$ cat src/rtl/prgrm_seq_pkg.sv
// Shared definitions for the program sequencer: state codes and the
// instruction bit positions that the sequencer and decode logic agree on.
package prgrm_seq_pkg;

    typedef enum logic [2:0] {
        ST_IDLE      = 3'b000,
        ST_FETCH     = 3'b001,
        ST_LOAD      = 3'b010,
        ST_DECODE    = 3'b011,
        ST_EXECUTE   = 3'b100,
        ST_WRITEBACK = 3'b101
    } seq_state_t;

    localparam int RET_BIT  = 27;
    localparam int CALL_BIT = 28;
    localparam int JMP_BIT  = 29;

endpackage

$ cat src/rtl/rtn_addr_stack.sv
// Return-address LIFO. The top entry is readable combinationally so a
// return can load it into the PC on the same edge that pops it.
module rtn_addr_stack #(
    parameter int DEPTH = 4,
    parameter int WIDTH = 8
) (
    input  logic             clk,
    input  logic             rst_n,
    input  logic             push,
    input  logic             pop,
    input  logic [WIDTH-1:0] push_data,
    output logic [WIDTH-1:0] top,
    output logic             full,
    output logic             empty
);

    localparam int PTR_W = $clog2(DEPTH + 1);
    localparam int IDX_W = (DEPTH > 1) ? $clog2(DEPTH) : 1;

    logic [WIDTH-1:0] mem [DEPTH];
    logic [PTR_W-1:0] sp_reg;
    logic [IDX_W-1:0] wr_idx;
    logic [IDX_W-1:0] rd_idx;

    // sp_reg counts entries, so the top lives one below it
    assign wr_idx = IDX_W'(sp_reg);
    assign rd_idx = IDX_W'(sp_reg - PTR_W'(1));
    assign full   = (sp_reg == PTR_W'(DEPTH));
    assign empty  = (sp_reg == '0);
    assign top    = mem[rd_idx];

    always_ff @(posedge clk or negedge rst_n) begin
        if (!rst_n) begin
            sp_reg <= '0;
        end else if (push && !full) begin
            sp_reg <= sp_reg + PTR_W'(1);
        end else if (pop && !empty) begin
            sp_reg <= sp_reg - PTR_W'(1);
        end
    end

    always_ff @(posedge clk) begin
        if (push && !full) begin
            mem[wr_idx] <= push_data;
        end
    end

endmodule

$ cat src/rtl/prgrm_sequencer.sv
// Instruction sequencer: fetch/load/decode/execute/writeback FSM with a
// program counter and a return-address stack for call/return.
module prgrm_sequencer
    import prgrm_seq_pkg::*;
#(
    parameter int PC_WIDTH    = 8,
    parameter int STACK_DEPTH = 4
) (
    input  logic                Clk,
    input  logic                Reset_N,
    input  logic                Run,
    input  logic                Stall,
    input  logic [31:0]         Instrn_In,
    input  logic                Instrn_Vld,
    input  logic                Incrmnt_PC,
    input  logic                Ld_Brnch_Addr,
    input  logic                Ld_Rtn_Addr,
    output logic [2:0]          CurrentState,
    output logic [31:0]         Crnt_Instrn,
    output logic [PC_WIDTH-1:0] PC,
    output logic                Fetch_Req,
    output logic                Stack_Ovf,
    output logic                Stack_Unf
);

    seq_state_t          state_reg, state_next;
    logic [31:0]         instr_reg;
    logic [PC_WIDTH-1:0] pc_reg, pc_next, pc_inc;
    logic                ovf_reg, ovf_next;
    logic                unf_reg, unf_next;
    logic                push, pop;
    logic [PC_WIDTH-1:0] stack_top;
    logic                stack_full, stack_empty;
    logic                exec_done;

    assign pc_inc    = pc_reg + PC_WIDTH'(1);
    assign exec_done = (state_reg == ST_EXECUTE) && !Stall;

    always_comb begin
        state_next = state_reg;
        case (state_reg)
            ST_IDLE:      if (Run) state_next = ST_FETCH;
            ST_FETCH:     if (Instrn_Vld) state_next = ST_LOAD;
            ST_LOAD:      state_next = ST_DECODE;
            ST_DECODE:    if (!Stall) state_next = ST_EXECUTE;
            ST_EXECUTE:   if (!Stall) state_next = ST_WRITEBACK;
            ST_WRITEBACK: if (!Stall) state_next = Run ? ST_FETCH : ST_IDLE;
            default:      state_next = ST_IDLE;
        endcase
    end

    // Return beats branch beats increment; a simultaneous branch is ignored
    always_comb begin
        pc_next  = pc_reg;
        ovf_next = ovf_reg;
        unf_next = unf_reg;
        push     = 1'b0;
        pop      = 1'b0;
        if (exec_done) begin
            if (Ld_Rtn_Addr) begin
                if (stack_empty) begin
                    pc_next  = pc_inc;
                    unf_next = 1'b1;
                end else begin
                    pc_next = stack_top;
                    pop     = 1'b1;
                end
            end else if (Ld_Brnch_Addr) begin
                pc_next = instr_reg[PC_WIDTH-1:0];
                if (instr_reg[CALL_BIT]) begin
                    if (stack_full) ovf_next = 1'b1;
                    else            push     = 1'b1;
                end
            end else if (Incrmnt_PC) begin
                pc_next = pc_inc;
            end
        end
    end

    always_ff @(posedge Clk or negedge Reset_N) begin
        if (!Reset_N) begin
            state_reg <= ST_IDLE;
            instr_reg <= '0;
            pc_reg    <= '0;
            ovf_reg   <= 1'b0;
            unf_reg   <= 1'b0;
        end else begin
            state_reg <= state_next;
            pc_reg    <= pc_next;
            ovf_reg   <= ovf_next;
            unf_reg   <= unf_next;
            if (state_reg == ST_FETCH && Instrn_Vld) begin
                instr_reg <= Instrn_In;
            end
        end
    end

    rtn_addr_stack #(
        .DEPTH (STACK_DEPTH),
        .WIDTH (PC_WIDTH)
    ) u_stack (
        .clk       (Clk),
        .rst_n     (Reset_N),
        .push      (push),
        .pop       (pop),
        .push_data (pc_inc),
        .top       (stack_top),
        .full      (stack_full),
        .empty     (stack_empty)
    );

    assign CurrentState = state_reg;
    assign Crnt_Instrn  = instr_reg;
    assign PC           = pc_reg;
    assign Fetch_Req    = (state_reg == ST_FETCH);
    assign Stack_Ovf    = ovf_reg;
    assign Stack_Unf    = unf_reg;

endmodule
$ cat config.mk
export PLATFORM = asap7
export DESIGN_NAME = prgrm_sequencer
export DESIGN_NICKNAME = d
export VERILOG_FILES = /design/src/rtl/prgrm_seq_pkg.sv /design/src/rtl/rtn_addr_stack.sv /design/src/rtl/prgrm_sequencer.sv
export SDC_FILE = /design/constraint.sdc
export NUM_CORES = 1
export LEC_CHECK = 0
export BUFFER_PORTS_ARGS = -buffer_cell BUFx2_ASAP7_75t_R
export CORE_ASPECT_RATIO = 2
export CORE_UTILIZATION = 60
export CORNER = TC
export CTS_CLUSTER_DIAMETER = 8
export CTS_CLUSTER_SIZE = 24
export DETAILED_ROUTE_END_ITERATION = 8
export PLACE_DENSITY = 0.9
export RECOVER_POWER = 25
export SLEW_MARGIN = 30
export SYNTH_ARGS = -nofsm -noshare
export SYNTH_HDL_FRONTEND = slang
export SYNTH_HIERARCHICAL = 1
export SYNTH_MINIMUM_KEEP_SIZE = 0
export SYNTH_SLANG_ARGS = --single-unit
$ cat constraint.sdc
# times in ps, capacitances in fF
create_clock -name Clk -period 580 [get_ports Clk]
set_clock_uncertainty 10 [all_clocks]
set_input_delay 87 -clock Clk [delete_from_list [all_inputs] [get_ports Clk]]
set_output_delay 87 -clock Clk [all_outputs]
set_load 0.5 [all_outputs]
==> results of run 1 <==
[logic make-up after synthesis]
kind of cell              count (synthesis)  synth area share, %
AOI/OAI and AO/OA                       123                 21.1
buffers and inverters                   107                 10.6
DFF                                      80                 46.2
xor gates and xnor gates                  6                 1.64
and+or+nand+nor                         130                 20.3
other                                     2                0.147
[how the worst max path moves through the flow]
stage                         to  slack [ps]  cells past startpoint
2_1_floorplan  u_stack/mem[0][6]         243                     10
3_3_place_gp   u_stack/mem[0][5]         165                      7
3_5_place_dp   u_stack/mem[0][6]         155                      8
4_1_cts        u_stack/mem[0][6]         158                      7
5_1_grt        u_stack/mem[0][6]         140                      7
6_report       u_stack/mem[0][6]         153                      7
[Yosys cell counts (2+ instances only)]
cell type / number
OR4x1: 11
BUFx3: 9
AO21x1: 68
NOR2x1: 50
AO21x2: 10
DFFHQNx1: 32
OA22x2: 2
OA21x2: 11
OR5x1: 2
XNOR2x2: 4
INVx1: 76
OR3x1: 5
AND2x2: 14
NAND2x1: 16
AOI221x1: 3
INVx2: 3
DFFASRHQNx1: 48
OAI21x1: 5
TIEHIx1: 2
OR3x2: 2
OR2x2: 2
BUFx12f: 3
AND3x1: 7
BUFx2: 14
OA211x2: 12
AO32x1: 2
AO221x1: 6
AND4x1: 19
AOI21x1: 3
[cell usage in the layout, fill, tap and decap left out, types with 3 or more instances in the layout]
master       instances
BUFx10               3
AND4x1              19
BUFx2               87
DFFASRHQNx1         48
OR4x1               11
AOI21x1              3
NAND2x1             16
OAI21x1              5
TIEHIx1             48
AO21x2              10
BUFx4                9
AO221x1              6
OA21x2              11
NOR2x1              50
INVx1               76
INVx2                3
OR3x1                5
AND2x2              14
INVx3                3
OA211x2             12
AOI221x1             3
XNOR2x2              4
BUFx3                4
AO21x1              68
AND3x1               7
DFFHQNx1            32
[power by group through the flow]
stage	Sequential [W]	Combinational (W)	Clock, W
2_1_floorplan	0.000285	0.000249	0
3_3_place_gp	0.000295	0.000300	0
3_5_place_dp	0.000296	0.000306	0
4_1_cts	0.000291	0.000307	0.000114
5_1_grt	0.000295	0.000324	0.000118
6_report	0.000292	0.000309	0.000114
[per-layer routing]
layer	routed length [um]	GRT usage (%)	up-vias	share of wire [%]
M7	0	0	-	0
M6	0	0	0	0
M5	40	3.20	0	3.2
M4	126	4.80	46	10
M3	730	25.3	294	59
M2	348	19.1	2337	28
M1	-	-	1672	-
[stage by stage]
step                      power [W]  instance area (um^2)
after global routing       0.000737                  70.5
final                      0.000715                  70.5
after global placement     0.000595                  68.4
after detailed placement   0.000602                  68.4
after CTS                  0.000712                  70.3
after floorplan            0.000534                  61.6
[area by class of cell]
type	instances	area, um^2
fillers	455	25.5
clock buffers	13	1.71
flip-flops and latches	80	27.5
inverters	80	3.57
clock inverters	3	0.233
well taps	102	2.97
tie cells	48	2.10
repair buffers	91	6.69
multi-input cells	259	25.6
==> run metrics, run 1 <==
Fin. Hold Viols 0; post-CTS resize count 0; Leak 52.4 nW; unrepaired setup endpoints after global routing no; Synth Cell Area 59.6 um^2; Arr. time, crit path 477 ps; Mapped Cells 448; clock tree from TritonCTS done; Die Height 16.1 um; Clock Tree Root BUFx4; Slew @ Worst Pin 196 ps; top_reg_cell synth DFFASRHQNx1; Critical Path End Type register; TNS Setup 0 ps; Comb pwr share 43.3%; CP max FO 24; relative slew slack 38.7%; vias 4,349; dpl hpwl 959 um; Yosys cell types 36; Ys Warns 33; WP data required 630 ps; crit share post-route 73.6%; clk sinks 80; post-synthesis async set-or-reset flop share 60.0%; H-Tree Depth 3; Final min period 427 ps; IO Pins 86; CP delay by family, top simple AND/OR/NAND/NOR gates; DRC marker count from the first detailed-route iteration 88; worst-skew pair later-pin latency 63 ps; post-cts hold buffer count 0; Worst-path clk slew 25 ps; WS Path Type reg -> reg; placed instance count 658; number of global-route vias before repair 4,139; Slowest-stage cell, CP AND4x1; Die X 9.05 um; DRT Wirelength 1250 um; setup slack after layout 153 ps; register bit total from synthesis 80; cell breakdown of the critical path INVx1 > AND4x1 > AND3x1 > AND2x2 > AND4x1 > NOR2x1 > AO21x2; Rows 51; core area 95.9 um^2; hold slack 7.89 ps; Max Cap Viol 0; outcome finished, final reports clean; Peak VDD IR 3.12 mV; pre-CTS WS 155 ps; top cell type's share of synthesized area 30.5%; clk buf depth 2; port bufs 85; CP max stage delay 97 ps; Power Density 10,100 mW/mm^2; Sw Share 37.6%; die area 146 um^2; drt via density 6.43; P&R area growth vs syn 18.3%; WP buf/inv 1; total CTS buffers 9; endpoints failing setup 0; reg2reg setup slack 153 ps; Crit path top cell by count AND4x1; Overflow after GRT 0; first-pass GRT wire length 1980 um; worst r2r dst u_stack/mem[0][6]; Max Slew Vio Count 0; largest net degree at the start of global routing 65; register area share after synthesis 46.2%; sequential power share 40.8%; final non-filler cell total 676; worst setup path start CurrentState[2]; final net count 609; DRC errors left 0; GPL Wtd Cong 0.547; Hold Crit Class in -> async; Routed Antenna Nets 0; drt pass-1 iters 4; Starting Density 62.1%; Synth area leader DFFASRHQNx1; Critical Path Start Type register; Clk network pwr share 16.0%; layout cell share with drive strength beyond 1 29.6%; Synth area leaders DFFASRHQNx1, DFFHQNx1, AO21x1; Wirelength per Cell 1.84 um; fmax 2.34 GHz; NetSw 0.000269 W; Antenna diodes 0; post-CTS setup buffer count 0; final core utilization 73.4%; Crit Reg-Reg Startpoint CurrentState[2]; total track usage 10.9%; Pint 0.000446 W; cell count of the worst reg-to-reg path 7; syn avg cell area 0.133 um^2
No activity file was read; power rests on OpenSTA's default activity.
==> run 2, diff against run 1 <==
Settings changed: CORE_UTILIZATION 60 to 56, PLACE_DENSITY 0.9 to 0.85.
Clock period 580 ps to 396 ps, I/O delays scaled along.
==> run 2 against run 1 <==
  * Via count is 4.0% higher
  * Critical path depth stayed put
  * Combinational power rose by 53%
  * Final area is 2.5% higher
  * Sequential share of layout area is 0.94 points lower
  * Cell count increased by 4.1%
  * Critical endpoint is now u_stack/sp_reg[0]
  * Highest routed layer unchanged
==> run metrics, run 2 (same netlist as run 1, synthesis figures left out) <==
port bufs 85 (unchanged); Die X 9.29 um (+2.7%); WP depth 7 (unchanged); total CTS buffers 9 (unchanged); die area 154 um^2 (+5.9%); post-CTS resize count 0 (unchanged); Fin. Hold Viols 0 (unchanged); Slew @ Worst Pin 148 ps (-48.4 ps); cell count of the worst reg-to-reg path 7 (unchanged); unrepaired setup endpoints after global routing no; WS Path Type reg -> reg; CP delay by family, top simple AND/OR/NAND/NOR gates; Leak 54.3 nW (+3.6%); Critical Path Start Type register; clk buf depth 2 (unchanged); P&R area growth vs syn 21.2%; hold slack 3.02 ps (-4.87 ps); cell breakdown of the critical path AND4x1 > AND3x1 > AND2x2 > BUFx3 > OR2x2 > AO221x1 > OA21x2; total track usage 9.91% (-0.98 points); multi-input logic area 25.6 um^2 (unchanged); Rows 53 (+3.9%); Peak VDD IR 3.29 mV (+5.4%); Critical Path End Type register; first-pass GRT wire length 1960 um (-0.71%); largest net degree at the start of global routing 65 (unchanged); relative slew slack 53.9% (+15 points); H-Tree Depth 3 (unchanged); Arr. time, crit path 390 ps (-87 ps); Wirelength per Cell 1.81 um (-1.9%); fill cell count 515 (+13%); CP max FO 18 (-25%); number of global-route vias before repair 4,156 (+0.41%); WP data required 434 ps (-196 ps); CP max stage delay 85 ps (-11 ps); DRT Wirelength 1270 um (+2.2%); final net count 633 (+3.9%); TNS Setup 0 ps (unchanged); Routed Antenna Nets 0 (unchanged); clock tree from TritonCTS done; hold path depth 2; most frequent cells in the layout BUFx2, INVx1, AO21x1, NOR2x1; Worst-path clk slew 25 ps (about the same); layout cell share with drive strength beyond 1 32.4% (+2.8 points); worst-skew pair later-pin latency 66 ps (+2 ps); outcome finished, final reports clean; Starting Density 57.5% (-4.6 points); placed instance count 667 (+1.4%); Max Cap Viol 0 (unchanged); Slowest-stage cell, CP DFFASRHQNx1; Die Height 16.6 um (+3.1%); Hold Crit Class in -> reg; drt via density 6.43 (-0.11%); Power Density 14,300 mW/mm^2 (+41%); Antenna diodes 0 (unchanged); clk sinks 80 (unchanged); final non-filler cell total 704 (+4.1%); fmax 2.84 GHz (+21%); Overflow after GRT 0 (unchanged); core area 104 um^2 (+7.9%); GPL Wtd Cong 0.571 (+4.4%); WP buf/inv 1 (unchanged); drt pass-1 iters 6 (+2); Max Slew Vio Count 0 (unchanged); IO Pins 86 (unchanged); crit share post-route 88.9% (+15 points); dpl hpwl 979 um (+2.1%); endpoints failing setup 0 (unchanged); DRC errors left 0 (unchanged); commonest non-fill, non-tap cell in the layout BUFx2; register area 27.5 um^2 (unchanged); vias 4,524 (+4.0%); Clock Tree Root BUFx4; DRC marker count from the first detailed-route iteration 98 (+11%); Final min period 352 ps (-75.3 ps)
run 2: changes by cell type in the layout (fill, tap and decap cells not counted), sizes merged:
cell,change
BUF,+21
INV,+3
run 2: worst register-to-register path: cells and delay by family (launching register included):
kind,cells,stage delay [ps]
flip-flops,1,85
AND/OR/NAND/NOR,4,156
buffers and inverters,1,37
AO/OA/AOI/OAI,2,46
run 2: final timing paths:
check / start / end / slack [ps]
setup / recovery: CurrentState[1] / u_stack/sp_reg[0] / 44
hold / removal: Instrn_In[23] / Crnt_Instrn[23] / 3
setup reg to reg: CurrentState[1] / u_stack/sp_reg[0] / 44
hold reg to reg: Stack_Unf / Stack_Unf / 50
max in group asynchronous: Reset_N / u_stack/sp_reg[1] / 250
min in group asynchronous: Reset_N / Crnt_Instrn[17] / 7
run 2: metrics by stage:
| step | setup slack [ps] | power [W] | utilization [%] | instance area, um^2 |
|---|---|---|---|---|
| 2_1_floorplan | 65.5 | 0.000781 | - | 61.6 |
| 3_3_place_gp | 54.0 | 0.000880 | 66.7 | 69.0 |
| 3_5_place_dp | 49.7 | 0.000888 | 66.7 | 69.0 |
| 4_1_cts | 49.6 | 0.00103 | 68.4 | 70.8 |
| 5_1_grt | 38.9 | 0.00107 | 69.7 | 72.2 |
| 6_report | 44.1 | 0.00103 | 69.7 | 72.2 |
run 2: metal layers:
metal	GRT usage, %	wire, um	vias to the layer above	share of wire, %
M3	23.3	731	326	57
M7	0	0	-	0
M6	0	0	0	0
M5	3.23	41	0	3.2
M4	3.88	125	55	9.8
M2	17.2	374	2423	29
M1	-	-	1720	-
run 2: cell type report:
type	count	area share, %
tap	106	4.28
clock inverter	6	0.727
tie	48	2.91
inverter	80	4.95
timing repair buffer	115	12.0
clock buffer	10	1.51
multi-input combinational	259	35.5
sequential	80	38.1
run 2: power by group:
part / switching, W / internal, W
combinational: 0.000245 / 0.000226
clock: 0.0000878 / 0.0000570
sequential: 0.0000678 / 0.000349
total: 0.000401 / 0.000633
run 2: what timing repair did:
action                                 4_1_cts  5_1_grt
endpoints found under the hold margin        2       22
setup buffers                                0        0
hold buffers                                 2       17
==> run 3, diff against run 2 <==
Settings changed: CELL_PAD_IN_SITES_DETAIL_PLACEMENT from default to 0, CELL_PAD_IN_SITES_GLOBAL_PLACEMENT from default to 1, CORE_UTILIZATION 56 to 44, SLEW_MARGIN 30 to 20.
==> run 3 against run 2 <==
  * Via count down 3.5%
  * Register-to-register slack worse by 10 ps
  * Die area up 22%
  * Setup slack worse by 10 ps
  * Power up 5.0%
  * Clock power up 34%
  * Non-clock buffer count up 5
  * Combinational power about the same
  * Worst hold slack better by 0.18 ps
  * Cell count up 2.7%
  * Clock-buffer cell count up 3
==> run metrics, run 3 (same netlist as run 1, synthesis figures left out) <==
outcome finished, final reports clean; TNS Setup 0 ps (unchanged); Hold Path Origin Instrn_In[21]; WHS Endpoint Crnt_Instrn[21]; Routed Antenna Nets 0 (unchanged); NetSw 0.000400 W (-0.31%); Clk network pwr share 17.9% (+3.9 points); post-CTS setup buffer count 0 (unchanged); Antenna diodes 0 (unchanged); CP max FO 21 (+3); final instance area 73.7 um^2 (+2.0%); IO Pins 86 (unchanged); Pint 0.000685 W (+8.3%); Peak VDD IR 3.58 mV (+8.6%); DRC marker count from the first detailed-route iteration 55 (-44%); reg2reg setup slack 34 ps (-10 ps); Max Slew Vio Count 0 (unchanged); layout cell share with drive strength beyond 1 33.0% (+0.56 points); global-route M4 utilization 3.87% (-0.014 points); M3 global-route usage 19.9% (-3.4 points); Starting Density 45.1% (-12 points); crit share post-route 91.5% (+2.6 points); worst r2r dst u_stack/sp_reg[1]; clk sinks 80 (unchanged); Wirelength per Cell 1.80 um (-0.49%); Comb pwr share 43.5% (-2.1 points); Placement Cell Area 69.5 um^2 (+0.72%); sequential power share 38.6% (-1.8 points); Die Height 18.5 um (+11%); endpoints failing setup 0 (unchanged); Hold Crit Class in -> reg; commonest non-fill, non-tap cell in the layout BUFx2; Overflow after GRT 0 (unchanged); Slew @ Worst Pin 212 ps (+64.4 ps); Critical Path End Type register; post-CTS resize count 0 (unchanged); Arr. time, crit path 411 ps (+21 ps); WP buf/inv 3 (+2); Fin. Hold Viols 0 (unchanged); total track usage 8.72% (-1.2 points); P&R area growth vs syn 23.6%; core area 132 um^2 (+28%); cell count of the worst reg-to-reg path 8 (+1); relative slew slack 33.7% (-20 points); fill cell count 744 (+44%); first-pass GRT wire length 2040 um (+4.0%); unrepaired setup endpoints after global routing no; H-Tree Depth 3 (unchanged); most frequent cells in the layout BUFx2, INVx1, AO21x1, NOR2x1; largest net degree at the start of global routing 65 (unchanged); Leak 55.8 nW (+2.8%); clk buf depth 2 (unchanged); CP delay by family, top simple AND/OR/NAND/NOR gates; WS Path Type reg -> reg; total CTS buffers 9 (unchanged); fmax 2.76 GHz (-2.8%); register area 27.5 um^2 (unchanged); hold path depth 2 (unchanged); CP max stage delay 100 ps (+15 ps); final net count 638 (+0.79%); Max Cap Viol 0 (unchanged); Worst-path clk slew 26 ps (about the same); drt pass-1 iters 4 (-2); Final min period 362 ps (+10.2 ps); port bufs 85 (unchanged); Critical Path Start Type register; Die X 10.2 um (+10%); post-cts hold buffer count 14 (+12); multi-input logic area 25.6 um^2 (unchanged); Power Density 14,700 mW/mm^2 (+2.9%); GPL Wtd Cong 0.566 (-0.82%); die area 189 um^2 (+22%); most used routing layer in global routing M3; number of global-route vias before repair 4,237 (+1.9%); DRC errors left 0 (unchanged); Rows 60 (+13%); DRT Wirelength 1300 um (+2.2%); M2 Use GR 15.6% (-1.7 points); drt via density 6.04 (-6.0%); worst-skew pair later-pin latency 65 ps (about the same); Clock Tree Root BUFx4; Sw Share 36.8% (-1.9 points); Slowest-stage cell, CP DFFASRHQNx1; cell breakdown of the critical path BUFx6f > AND3x1 > INVx1 > AND2x2 > AND2x2 > INVx1 > OR4x1 > OA211x2; WP data required 444 ps (+11 ps); clock tree from TritonCTS done; dpl hpwl 1000 um (+2.4%); vias 4,367 (-3.5%); Crit Reg-Reg Startpoint u_stack/sp_reg[0]
[run 3: worst max path at each step]
stage | to | startpoint | cells past startpoint
floorplan | u_stack/mem[0][6] | CurrentState[2] | 9
global placement | u_stack/mem[2][7] | Stall | 8
detailed placement | u_stack/mem[2][7] | Stall | 8
CTS | u_stack/sp_reg[1] | u_stack/sp_reg[0] | 8
global route | u_stack/sp_reg[1] | u_stack/sp_reg[0] | 8
finish | u_stack/sp_reg[1] | u_stack/sp_reg[0] | 8
[run 3: metal layers]
| metal | share of wire (%) | routed length [um] | vias up |
|---|---|---|---|
| M1 | - | - | 1731 |
| M2 | 31 | 402 | 2366 |
| M3 | 57 | 740 | 227 |
| M4 | 8.8 | 115 | 43 |
| M5 | 3.3 | 43 | 0 |
| M6 | 0 | 0 | 0 |
| M7 | 0 | 0 | - |
[run 3: through the flow]
stage / power [W] / worst slack, ps / util [%] / cells / hold WS, ps
CTS: 0.00108 / 42.4 / 55.2 / 712 / 0.162
detailed placement: 0.000894 / 44.6 / 52.6 / 682 / 45.8
global placement: 0.000888 / 47.3 / 52.6 / 682 / 45.5
floorplan: 0.000781 / 65.5 / - / 494 / 28.2
finish: 0.00108 / 33.9 / 55.8 / 723 / 3.20
global route: 0.00112 / 26.8 / 55.8 / 723 / 0.265
[run 3: power groups by stage]
| stage | sequential [W] | clock [W] | combinational [W] |
|---|---|---|---|
| after floorplan | 0.000417 | 0 | 0.000365 |
| after global placement | 0.000426 | 0 | 0.000462 |
| after detailed placement | 0.000427 | 0 | 0.000466 |
| after CTS | 0.000419 | 0.000194 | 0.000471 |
| after global routing | 0.000425 | 0.000201 | 0.000497 |
| final | 0.000419 | 0.000194 | 0.000472 |
[run 3: layout make-up]
class,instances,share of cell area (%)
clock inverter,3,0.317
timing repair buffer,120,12.2
clock buffer,13,2.81
tap,120,4.75
multi-input combinational,259,34.8
sequential,80,37.4
inverter,80,4.85
tie,48,2.85
